File: src/rtl/uart_boot_ctrl.sv
// UART boot loader: receives a framed image, writes it into IMEM and releases the core after ACK.
// Define BOOT_CSUM_EN to expect and check a trailing XOR checksum byte.
module uart_boot_ctrl #(
    parameter int IMEM_DEPTH     = 1024,
    parameter int TIMEOUT_CYCLES = 100000
) (
    input  logic        clk,
    input  logic        rst,
    input  logic [7:0]  rx_data,
    input  logic        rx_valid,
    output logic [7:0]  tx_data,
    output logic        tx_valid,
    input  logic        tx_ready,
    output logic        imem_we,
    output logic [31:0] imem_addr,
    output logic [31:0] imem_wdata,
    output logic        core_rst_n,
    output logic        boot_done,
    output logic        boot_err
);
    localparam int TMO_W = $clog2(TIMEOUT_CYCLES + 1);
    localparam logic [TMO_W-1:0] TMO_LAST = TMO_W'(TIMEOUT_CYCLES - 1);
    localparam logic [16:0] DEPTH = 17'(IMEM_DEPTH);
    localparam logic [7:0] SYNC = 8'hA5;
    localparam logic [7:0] ACK  = 8'h06;
    localparam logic [7:0] NAK  = 8'h15;

`ifdef BOOT_CSUM_EN
    typedef enum logic [2:0] {
        S_IDLE, S_LEN_LO, S_LEN_HI, S_DATA, S_CSUM, S_RESP, S_RUN
    } state_e;
`else
    typedef enum logic [2:0] {
        S_IDLE, S_LEN_LO, S_LEN_HI, S_DATA, S_RESP, S_RUN
    } state_e;
`endif

    state_e state_q, state_d;
    logic [15:0] len_q, len_d;
    logic [15:0] word_cnt_q, word_cnt_d;
    logic [1:0] byte_cnt_q, byte_cnt_d;
    logic [23:0] shift_q, shift_d;
    logic [TMO_W-1:0] tmo_q, tmo_d;
    logic [7:0] tx_data_q, tx_data_d;
    logic ok_q, ok_d;
    logic err_q, err_d;
    logic we_q, we_d;
    logic [31:0] addr_q, addr_d;
    logic [31:0] wdata_q, wdata_d;
    logic [15:0] n_rx;
    logic in_load;
`ifdef BOOT_CSUM_EN
    logic [7:0] csum_q, csum_d;
`endif

    assign n_rx = {rx_data, len_q[7:0]};
`ifdef BOOT_CSUM_EN
    assign in_load = (state_q == S_LEN_LO) || (state_q == S_LEN_HI) ||
                     (state_q == S_DATA) || (state_q == S_CSUM);
`else
    assign in_load = (state_q == S_LEN_LO) || (state_q == S_LEN_HI) ||
                     (state_q == S_DATA);
`endif

    always_comb begin
        state_d    = state_q;
        len_d      = len_q;
        word_cnt_d = word_cnt_q;
        byte_cnt_d = byte_cnt_q;
        shift_d    = shift_q;
        tmo_d      = tmo_q;
        tx_data_d  = tx_data_q;
        ok_d       = ok_q;
        err_d      = err_q;
        we_d       = 1'b0;
        addr_d     = addr_q;
        wdata_d    = wdata_q;
`ifdef BOOT_CSUM_EN
        csum_d     = csum_q;
`endif
        // Inter-byte watchdog; any received byte restarts it
        if (in_load) begin
            if (rx_valid) begin
                tmo_d = '0;
            end else if (tmo_q == TMO_LAST) begin
                tmo_d   = '0;
                err_d   = 1'b1;
                state_d = S_IDLE;
            end else begin
                tmo_d = tmo_q + 1'b1;
            end
        end
        unique case (state_q)
            S_IDLE: begin
                if (rx_valid && rx_data == SYNC) begin
                    err_d   = 1'b0;
                    tmo_d   = '0;
`ifdef BOOT_CSUM_EN
                    csum_d  = 8'h00;
`endif
                    state_d = S_LEN_LO;
                end
            end
            S_LEN_LO: begin
                if (rx_valid) begin
                    len_d[7:0] = rx_data;
                    state_d    = S_LEN_HI;
                end
            end
            S_LEN_HI: begin
                if (rx_valid) begin
                    len_d[15:8] = rx_data;
                    if (n_rx == 16'd0 || {1'b0, n_rx} > DEPTH) begin
                        tx_data_d = NAK;
                        ok_d      = 1'b0;
                        err_d     = 1'b1;
                        state_d   = S_RESP;
                    end else begin
                        byte_cnt_d = 2'd0;
                        word_cnt_d = 16'd0;
                        state_d    = S_DATA;
                    end
                end
            end
            S_DATA: begin
                if (rx_valid) begin
                    byte_cnt_d = byte_cnt_q + 2'd1;
`ifdef BOOT_CSUM_EN
                    csum_d = csum_q ^ rx_data;
`endif
                    unique case (byte_cnt_q)
                        2'd0: shift_d[7:0]   = rx_data;
                        2'd1: shift_d[15:8]  = rx_data;
                        2'd2: shift_d[23:16] = rx_data;
                        default: begin
                            we_d       = 1'b1;
                            addr_d     = {14'd0, word_cnt_q, 2'b00};
                            wdata_d    = {rx_data, shift_q};
                            word_cnt_d = word_cnt_q + 16'd1;
                            if (word_cnt_q == len_q - 16'd1) begin
`ifdef BOOT_CSUM_EN
                                state_d = S_CSUM;
`else
                                tx_data_d = ACK;
                                ok_d      = 1'b1;
                                state_d   = S_RESP;
`endif
                            end
                        end
                    endcase
                end
            end
`ifdef BOOT_CSUM_EN
            S_CSUM: begin
                if (rx_valid) begin
                    if (rx_data == csum_q) begin
                        tx_data_d = ACK;
                        ok_d      = 1'b1;
                    end else begin
                        tx_data_d = NAK;
                        ok_d      = 1'b0;
                        err_d     = 1'b1;
                    end
                    state_d = S_RESP;
                end
            end
`endif
            S_RESP: begin
                if (tx_ready) state_d = ok_q ? S_RUN : S_IDLE;
            end
            S_RUN: ;
            default: state_d = S_IDLE;
        endcase
    end

    always_ff @(posedge clk) begin
        if (rst) begin
            state_q    <= S_IDLE;
            len_q      <= '0;
            word_cnt_q <= '0;
            byte_cnt_q <= '0;
            shift_q    <= '0;
            tmo_q      <= '0;
            tx_data_q  <= '0;
            ok_q       <= 1'b0;
            err_q      <= 1'b0;
            we_q       <= 1'b0;
            addr_q     <= '0;
            wdata_q    <= '0;
`ifdef BOOT_CSUM_EN
            csum_q     <= '0;
`endif
        end else begin
            state_q    <= state_d;
            len_q      <= len_d;
            word_cnt_q <= word_cnt_d;
            byte_cnt_q <= byte_cnt_d;
            shift_q    <= shift_d;
            tmo_q      <= tmo_d;
            tx_data_q  <= tx_data_d;
            ok_q       <= ok_d;
            err_q      <= err_d;
            we_q       <= we_d;
            addr_q     <= addr_d;
            wdata_q    <= wdata_d;
`ifdef BOOT_CSUM_EN
            csum_q     <= csum_d;
`endif
        end
    end

    assign tx_data    = tx_data_q;
    assign tx_valid   = (state_q == S_RESP);
    assign imem_we    = we_q;
    assign imem_addr  = addr_q;
    assign imem_wdata = wdata_q;
    assign core_rst_n = (state_q == S_RUN);
    assign boot_done  = (state_q == S_RUN);
    assign boot_err   = err_q;

endmodule
File: config.mk
export PLATFORM = asap7
export DESIGN_NAME = uart_boot_ctrl
export DESIGN_NICKNAME = d
export VERILOG_FILES = /design/src/rtl/uart_boot_ctrl.sv
export SDC_FILE = /design/constraint.sdc
export NUM_CORES = 1
export LEC_CHECK = 0
export BUFFER_PORTS_ARGS = -buffer_cell BUFx2_ASAP7_75t_R
export CELL_PAD_IN_SITES_DETAIL_PLACEMENT = 0
export CELL_PAD_IN_SITES_GLOBAL_PLACEMENT = 1
export CORE_MARGIN = 1
export CORE_UTILIZATION = 50
export CORNER = BC
export DETAILED_ROUTE_END_ITERATION = 8
export GPL_TIMING_DRIVEN = 0
export PLACE_DENSITY_LB_ADDON = 0.12
export SETUP_SLACK_MARGIN = 2.0
export SLEW_MARGIN = 20
export SYNTH_ARGS = -nofsm -noshare
export SYNTH_HDL_FRONTEND = slang
export SYNTH_SLANG_ARGS = --single-unit
export TNS_END_PERCENT = 1
File: constraint.sdc
# times in ps, capacitances in fF
create_clock -name clk -period 740 [get_ports clk]
set_input_delay 74 -clock clk [delete_from_list [all_inputs] [get_ports clk]]
set_output_delay 74 -clock clk [all_outputs]
set_load 2 [all_outputs]
==> results, run 1 <==
- Summed over all layers, the global routing overflow is 0.
- In this run the clock root is driven by a BUFx4_ASAP7_75t_R.
- The number of antenna diodes is 0.
- The quantity of gates resized following cts is 0.
- The library cell contributing the largest single delay on the critical path is OR5x1_ASAP7_75t_R.
- The die boundary width is 15.7 µm.
- The number of global-route vias before repair is approximately 6,200.
- Power spread over the standard cell area amounts to 5580 nW/µm².
- Data arrives at the worst endpoint at around 340 ps.
- The number of buffers between clock root and the deepest sink is 2.
- The mean number of vias per cell is just over 7.
- The final instance area is around 110 µm².
- The post-route netlist has between 40 and 50% of its cells at a drive strength greater than 1.
- The transition time at the pin with the least slew margin is ~61 ps.
- In this run the remaining antenna-violating nets after routing total 0.
- The classification of the worst setup path is reg2reg.
- The hold violation count in the final report is 0.
- The maximum clock frequency is around 3.4 GHz.
- In the final timing run, aggregate negative setup slack is 0 ps.
- The wire length of the first global-routing pass is 2990 µm.
- After synthesis, the netlist uses 36 different library cells.
- The max-slew violation count is 0.
- Across the whole layout, storage elements account for between 30 and 40 µm².
- The via total after detailed routing is between 6,000 and 7,000.
- The flow ran to the end, and the final reports show no timing, DRC or antenna violations.
- The hold buffer count at cts is 0.
- The placeable core region is approximately 180 µm².
- After detailed routing, the average wire length per cell comes to approximately 2 µm.
- DFFHQNx1_ASAP7_75t_R takes more of the synthesized area than any other cell.
- The path class of the tightest hold or removal check is in2reg.
- The worst pin sits at a relative slew slack of just over 80%.
- In this run the static leakage power is between 70 and 80 nW.
- Together, buffers and inverters on the worst path number 1.
- The layout has 982 filler cells.
- TritonCTS built the clock tree.
- For this configuration, the core starts out at a cell density of about half.
- Pin placement for this block handled just under 90 I/O pins.
- The number of clock buffers inserted by TritonCTS is 17.
- In this run the mean area of a mapped cell was about 0.13 µm².
- In the post-synthesis netlist, the biggest area contributors are DFFHQNx1_ASAP7_75t_R, OA211x2_ASAP7_75t_R, NAND2x1_ASAP7_75t_R.
- At the later pin of the worst-skew pair, clock insertion delay measures between 60 and 70 ps.
- For this run, the slowest stage of the critical path takes between 40 and 50 ps.
- The post-synthesis share of cell area spent on and, or, nand and nor gates is ~25%.
- The fraction of registers with async set/reset is 0%.
- For the worst setup path, the data required time is between 700 and 800 ps.
- Setup repair after global routing left no endpoint under its margin.
- The floorplan has 50 rows.
- The proportion of netlist area held by the largest area contributor is just over 40%.
- The synthesized netlist devotes 19.2% of its cell area to compound gates.
- The critical path launch point type is a flop.
- The largest family of logic cells by synthesized area is simple AND/OR/NAND/NOR gates.
- The largest clock skew in the final design is 3.66 ps.
- Ranked by instance count, the synthesized netlist is headed by DFFHQNx1_ASAP7_75t_R, OA211x2_ASAP7_75t_R, NAND2x1_ASAP7_75t_R.
- At the end of routability-driven placement, the weighted congestion stood at roughly 0.6.
- Setup violations remaining at the end of the flow were counted as 0.
- The worst setup path is captured at a flop.
- The most repeated library cell on the critical path is OR5x1_ASAP7_75t_R.
- Once detailed placement completed, the half-perimeter wirelength came to 1400 µm.
- The net count of the finished layout is around 840.
- The dominant synthesized flop cell is DFFHQNx1_ASAP7_75t_R.
- The sink count of the clock tree is 131.
- The violation count after the first detailed-routing iteration is 138.
- The maximum net fanout on the critical path is 8.
- Entering global routing, the biggest net connects 17 pins.
- The total DRC errors in the routed layout is 0.
- Of the total synthesized cell area, the portion taken by full adders, half adders and majority gates is 0%.
- The core utilization of the finished layout is 58.8%.
- The H-tree was split into 4 levels.
- The buffer count from post-CTS setup fixing is 0.
- The dominant cell by count in the synthesized netlist is DFFHQNx1_ASAP7_75t_R.
- After detailed routing, the total wire length is ~1900 µm.
- After synthesis, flip-flops and latches occupy about two fifths of the total area.
- Clock-pin slew was measured on the worst setup and hold paths at 12 ps.
- The die extent in y is ~16 µm.
- Counting tap cells, the placed design contains a total of between 900 and 1,000 instances.
- The synthesized netlist occupies a cell area of between 90 and 100 µm².
- The number of cells in the finished layout apart from fillers is between 900 and 1,000.
- In this run the cell area measured after placement is roughly 100 µm².
- Traced cell by cell, the critical path runs through BUFx6f, OR5x1, OR2x2, OR4x1, OR5x1, OR5x1, XOR2x2, AND2x4.
- The yosys synthesis warning count is 1.
- The xor/xnor share of the synthesized area is around 5.0%.
- Summing all multi-input logic gate instances after layout gives 46.1 µm².
- IR analysis of the VDD net gives a maximum drop of 2190 µV.
- The synthesis-stage register bit count is around 130.
- After layout, the worst path uses 39.3% of the clock period.
- The tool flagged a number of max-cap violations equal to 0.
- The full die area is 246 µm².
- The area growth from synthesis to layout is 15.4%.
- Across every metal layer, demand over resource in global routing totals 9.46%.
- The kind of cell adding the most delay to the critical path is simple AND/OR/NAND/NOR gates.
- Synthesis handed over a netlist of 727 instances.
- The setup check on the worst reg-to-reg path leaves a slack of about 450 ps.
- Counting I/O delays and the setup requirement, the final critical path takes 290 ps.
- The number of detailed-route iterations in the first pass is 4.
- The count of buffers inserted at the top-level ports is 67.
flip-flops by register name, indices dropped and copies added, names as in the netlist:
| name | flops |
|---|---|
| boot_err | 1 |
| imem_wdata | 32 |
| shift_q | 24 |
| imem_we | 1 |
| tx_data | 3 |
| tmo_q | 17 |
| imem_addr | 16 |
| byte_cnt_q | 2 |
| word_cnt_q | 16 |
| state_q | 3 |
| len_q | 16 |
layer usage:
| metal | part of all wire, % | routed length [µm] | global-route usage (%) |
|---|---|---|---|
| M7 | 0 | 0 | 0 |
| M6 | 0 | 0 | 0 |
| M5 | 3.1 | 59 | 2.65 |
| M4 | 9.1 | 173 | 2.97 |
| M3 | 49 | 931 | 18.9 |
| M2 | 39 | 741 | 21.5 |
report_power, final:
group | switching, mW | internal, mW
registers | 0.0000418 | 0.268
clock network | 0.112 | 0.207
logic | 0.0113 | 0.00565
total | 0.123 | 0.480
worst register-to-register path, stage by stage, from the launching register on:
cell and delay (ps):
DFFHQNx1_ASAP7_75t_R 38, BUFx6f_ASAP7_75t_R 18, OR5x1_ASAP7_75t_R 36, OR2x2_ASAP7_75t_R 23, OR4x1_ASAP7_75t_R 37, OR5x1_ASAP7_75t_R 47
OR5x1_ASAP7_75t_R 41, XOR2x2_ASAP7_75t_R 28, AND2x4_ASAP7_75t_R 13
placed cells by master (no fill, tap or decap), types with 5 or more instances in the layout:
master / synthesis / routed
BUFx10_ASAP7_75t_R: 0 / 16
DFFHQNx1_ASAP7_75t_R: 131 / 131
OR2x2_ASAP7_75t_R: 20 / 20
AND3x1_ASAP7_75t_R: 36 / 36
OR5x1_ASAP7_75t_R: 9 / 9
OA21x2_ASAP7_75t_R: 23 / 23
XOR2x2_ASAP7_75t_R: 13 / 13
AND4x1_ASAP7_75t_R: 8 / 8
NOR2x1_ASAP7_75t_R: 24 / 24
OR3x1_ASAP7_75t_R: 15 / 15
XNOR2x2_ASAP7_75t_R: 16 / 16
OAI21x1_ASAP7_75t_R: 13 / 13
OR4x1_ASAP7_75t_R: 15 / 15
INVx1_ASAP7_75t_R: 86 / 86
NAND2x1_ASAP7_75t_R: 91 / 91
BUFx2_ASAP7_75t_R: 63 / 134
NOR3x1_ASAP7_75t_R: 5 / 5
TIELOx1_ASAP7_75t_R: 1 / 20
AO21x1_ASAP7_75t_R: 14 / 14
AND2x2_ASAP7_75t_R: 18 / 18
AOI21x1_ASAP7_75t_R: 5 / 5
OA211x2_ASAP7_75t_R: 97 / 97
stage by stage:
| step | total power, mW | hold slack (ps) | setup WS, ps |
|---|---|---|---|
| 2_1_floorplan | 0.287 | 43.0 | 462 |
| 3_3_place_gp | 0.293 | 44.5 | 442 |
| 3_5_place_dp | 0.293 | 44.4 | 440 |
| 4_1_cts | 0.605 | 36.2 | 453 |
| 5_1_grt | 0.614 | 35.8 | 444 |
| 6_report | 0.603 | 37.0 | 450 |
cells by family (layout without fill, tap and decap cells):
| logic type | count (synthesis) | count (layout) |
|---|---|---|
| and+or+nand+nor | 252 | 252 |
| AOI/OAI and AO/OA | 158 | 158 |
| buffers and inverters | 156 | 255 |
| DFF | 131 | 131 |
| xor gates and xnor gates | 29 | 29 |
| other | 1 | 20 |
final cells by class:
| type | instances | area share, % |
|---|---|---|
| Inverter | 86 | 3.48 |
| Buffer | 70 | 5.02 |
| Tap cell | 100 | 2.70 |
| Tie cell | 20 | 0.810 |
| Clock buffer | 28 | 5.06 |
| Clock inverter | 4 | 0.297 |
| Timing Repair Buffer | 67 | 4.52 |
| Multi-Input combinational cell | 439 | 42.7 |
| Sequential cell | 131 | 35.4 |
worst paths after layout:
| path | startpoint | cells after the start | to |
|---|---|---|---|
| hold reg to reg | tx_data[1] | 1 | tx_data[1] |
| hold / removal | tx_ready | 4 | state_q[2] |
| setup / recovery | word_cnt_q[2] | 8 | word_cnt_q[15] |
| setup reg to reg | word_cnt_q[2] | 8 | word_cnt_q[15] |
(Power assumes the default switching activity.)
==> inputs of run 2 (changes only) <==
--- a/config.mk
+++ b/config.mk
@@ -9,7 +9,7 @@
 export CELL_PAD_IN_SITES_DETAIL_PLACEMENT = 0
 export CELL_PAD_IN_SITES_GLOBAL_PLACEMENT = 1
 export CORE_MARGIN = 1
-export CORE_UTILIZATION = 50
+export CORE_UTILIZATION = 46
 export CORNER = BC
 export DETAILED_ROUTE_END_ITERATION = 8
 export GPL_TIMING_DRIVEN = 0
==> constraint.sdc (replaced) <==
# times in ps, capacitances in fF
create_clock -name clk -period 290 [get_ports clk]
set_input_delay 29 -clock clk [delete_from_list [all_inputs] [get_ports clk]]
set_output_delay 29 -clock clk [all_outputs]
set_load 2 [all_outputs]
==> results, run 2 (synthesis results as in run 1) <==
- The run finished with clean final reports.
- The clock transition at the registers of the reported paths is 11 ps (about the same).
- The maximum net fanout on the critical path was 8 (unchanged).
- The total of max-cap violations was 0 (unchanged).
- The number of antenna diodes is 0 (unchanged).
- The mean number of vias per cell is 7.00 (-1.6%).
- The violation count after the first detailed-routing iteration came to 134 (-2.9%).
- The total DRC errors in the routed layout is 0 (unchanged).
- The number of flip-flops in the largest register was 32 (unchanged).
- The data arrival time at the worst-slack endpoint came to 338 ps (-5 ps).
- The clock group share of total power came to 52.5% (-0.3 points).
- The placeable core region is 199 µm² (+8.5%).
- The overflow left after global routing is 0 (unchanged).
- The max-slew violation count is 0 (unchanged).
- The die extent in y was 16.3 µm (+3.7%).
- The switching fraction of total power is 20.4% (-0.036 points).
- The total number of nets in the final design is 855 (+1.3%).
- The headroom to the max-slew limit was 79.4% (-1.5 points).
- The post-DP HPWL is 1430 µm (+1.9%).
- Leaving out fill and tap cells, the most frequent cells in the layout are BUFx2_ASAP7_75t_R, DFFHQNx1_ASAP7_75t_R, OA211x2_ASAP7_75t_R.
- The net switching power is 0.313 mW (+150%).
- The total detailed-routing wirelength is 1970 µm (+3.5%).
- The hold violation count in the final report came to 0 (unchanged).
- STA classifies the critical path endpoint as a flop.
- The total power after layout was 1.54 mW (+150%).
- The number of global-route vias before repair is 6,250 (+0.37%).
- The routability-driven placement congestion ratio is 0.557 (-4.9%).
- The number of buffers between clock root and the deepest sink was 2 (unchanged).
- The fraction of power consumed by sequential logic is 44.5% (about the same).
- The cell at the root of the clock tree is BUFx4_ASAP7_75t_R.
- The M2 layer wirelength in the final routing was 807 µm (+8.9%).
- The length of routed M3 wiring is 974 µm (+4.6%).
- The wire length of the first global-routing pass is 3040 µm (+1.8%).
- The setup violation total in the final timing report was 0 (unchanged).
- The maximum clock frequency is 3.51 GHz (+1.9%).
- The critical path is of the reg2reg type.
- The post-route antenna net violation count is 0 (unchanged).
- The transition time at the pin with the least slew margin came to 65.8 ps (+4.79 ps).
- The starting utilization of the core area is 46.9% (-4.0 points).
- The total I/O pin count is 89 (unchanged).
- The H-tree level count came to 4 (unchanged).
- The maximum vdd drop came to 6790 µV (+210%).
- The critical path data required time was 343 ps (-449 ps).
- The largest clock skew in the final design came to 3.60 ps (-0.0664 ps).
- The routed length on M4 is 131 µm (-24%).
- In this design, the critical path's most frequently occurring cell is OR5x1_ASAP7_75t_R.
- On the critical path, the stage with the largest delay is an instance of OR5x1_ASAP7_75t_R.
- The later-pin clock latency in the skew report came to 62 ps (about the same).
- The full die area came to 264 µm² (+7.6%).
- Setup repair after global routing left no endpoint under its margin.
- The number of placement rows was 52 (+4.0%).
- The critical path launch point type is a flop.
- The highest cell delay on the worst timing path is 44 ps (-3 ps).
- The count of buffers inserted at the top-level ports came to 67 (unchanged).
- The number of clock buffers inserted by TritonCTS is 17 (unchanged).
- The path class of the lowest-slack min-delay path is in2reg.
- The die boundary width is 16.3 µm (+3.7%).
- The CTS tree is built.
- The sink count of the clock tree is 131 (unchanged).
- The proportion of layout cells with a drive suffix above 1 came to 44.4% (+1.1 points).
- The combinational cell fraction of total power is 3.0% (+0.2 points).
- The largest net degree at the start of global routing is 17 (unchanged).
- The global-route total usage across every layer is 9.03% (-0.43 points).
- Walking the worst path, the cells encountered are BUFx6f, OR5x1, OR2x2, OR4x1, OR5x1, OR5x1, XOR2x2, AND2x4.
- The power density of the placed cells is 14,100 nW/µm² (+150%).
- Leaving out fill and tap cells, the most frequent cell in the layout is BUFx2_ASAP7_75t_R.
- The combined area of the multi-input logic cells is 46.2 µm² (+0.13%).
- The area growth from synthesis to layout is 16.5%.
- The leakage power is 77.9 nW (+1.1%).
- The core utilization of the finished layout is 54.7% (-4.1 points).
- The via total after detailed routing was 6,718 (unchanged).
- The number of detailed-route iterations in the first pass was 4 (unchanged).
- The number of filler cells placed in the layout is 1,077 (+9.7%).
- The post-route clock period utilization is 98.3% (+59 points).
- The internal portion of total power came to 1.22 mW (+150%).
- The final critical-path required period is 285 ps (-5.45 ps).
- The sequential cell area was 38.2 µm² (about the same).
- The routed length per placed instance is 2.06 µm (+1.8%).
[run 2: worst paths after layout]
| path | end | from | depth (start not counted) | slack (ps) |
|---|---|---|---|---|
| max | word_cnt_q[15] | word_cnt_q[2] | 8 | 5 |
| min | boot_err | rst | 3 | 2 |
| max reg2reg | word_cnt_q[15] | word_cnt_q[2] | 8 | 5 |
| min reg2reg | tx_data[1] | tx_data[1] | 1 | 45 |
[run 2: layout make-up]
type / count / area share (%)
clock buffer: 28 / 4.98
sequential: 131 / 35.1
timing repair buffer: 78 / 5.24
tap: 104 / 2.78
buffer: 70 / 4.99
inverter: 86 / 3.45
multi-input combinational: 439 / 42.4
clock inverter: 4 / 0.294
tie: 20 / 0.803
[run 2: power groups by stage]
| stage | Sequential, mW | Clock, mW | Combinational (mW) |
|---|---|---|---|
| floorplan | 0.704 | 0 | 0.0295 |
| detailed placement | 0.704 | 0 | 0.0432 |
| finish | 0.683 | 0.806 | 0.0467 |
| global route | 0.682 | 0.832 | 0.0489 |
| global placement | 0.704 | 0 | 0.0429 |
| CTS | 0.683 | 0.813 | 0.0459 |
[run 2: layer usage]
layer | track usage [%] | vias up | share of wire [%]
M7 | 0 | - | 0
M6 | 0 | 0 | 0
M5 | 2.38 | 0 | 3.0
M4 | 2.84 | 68 | 6.6
M3 | 18.6 | 309 | 49
M2 | 20.1 | 3684 | 41
M1 | - | 2657 | -
[run 2: metrics by stage]
stage / cell area (µm²) / cells / hold slack, ps / setup TNS [ps] / setup slack [ps]
final: 109 / 960 / 1.92 / 0 / 4.99
after CTS: 109 / 958 / 0.258 / 0 / 2.04
after global routing: 109 / 960 / 0.157 / 0 / 2.16
after floorplan: 94.4 / 746 / 40.1 / 0 / 12.3
after detailed placement: 102 / 917 / 45.0 / -1.06 / -1.06
after global placement: 102 / 917 / 44.5 / 0 / 0.844
[run 2: what timing repair did]
action | CTS | global route
endpoints found under the hold margin | 30 | 0
pin swaps | 1 | 1
hold buffers | 9 | 0
setup endpoints to repair | 1 | 10
setup buffers | 0 | 2
gates resized for setup | 1 | 3
[run 2: worst max-delay path: cells and delay by family (launching register included)]
kind                   cells  cell delay, ps
buffers and inverters      1              18
AND/OR/NAND/NOR            6             191
flip-flops                 1              37
XOR/XNOR                   1              27
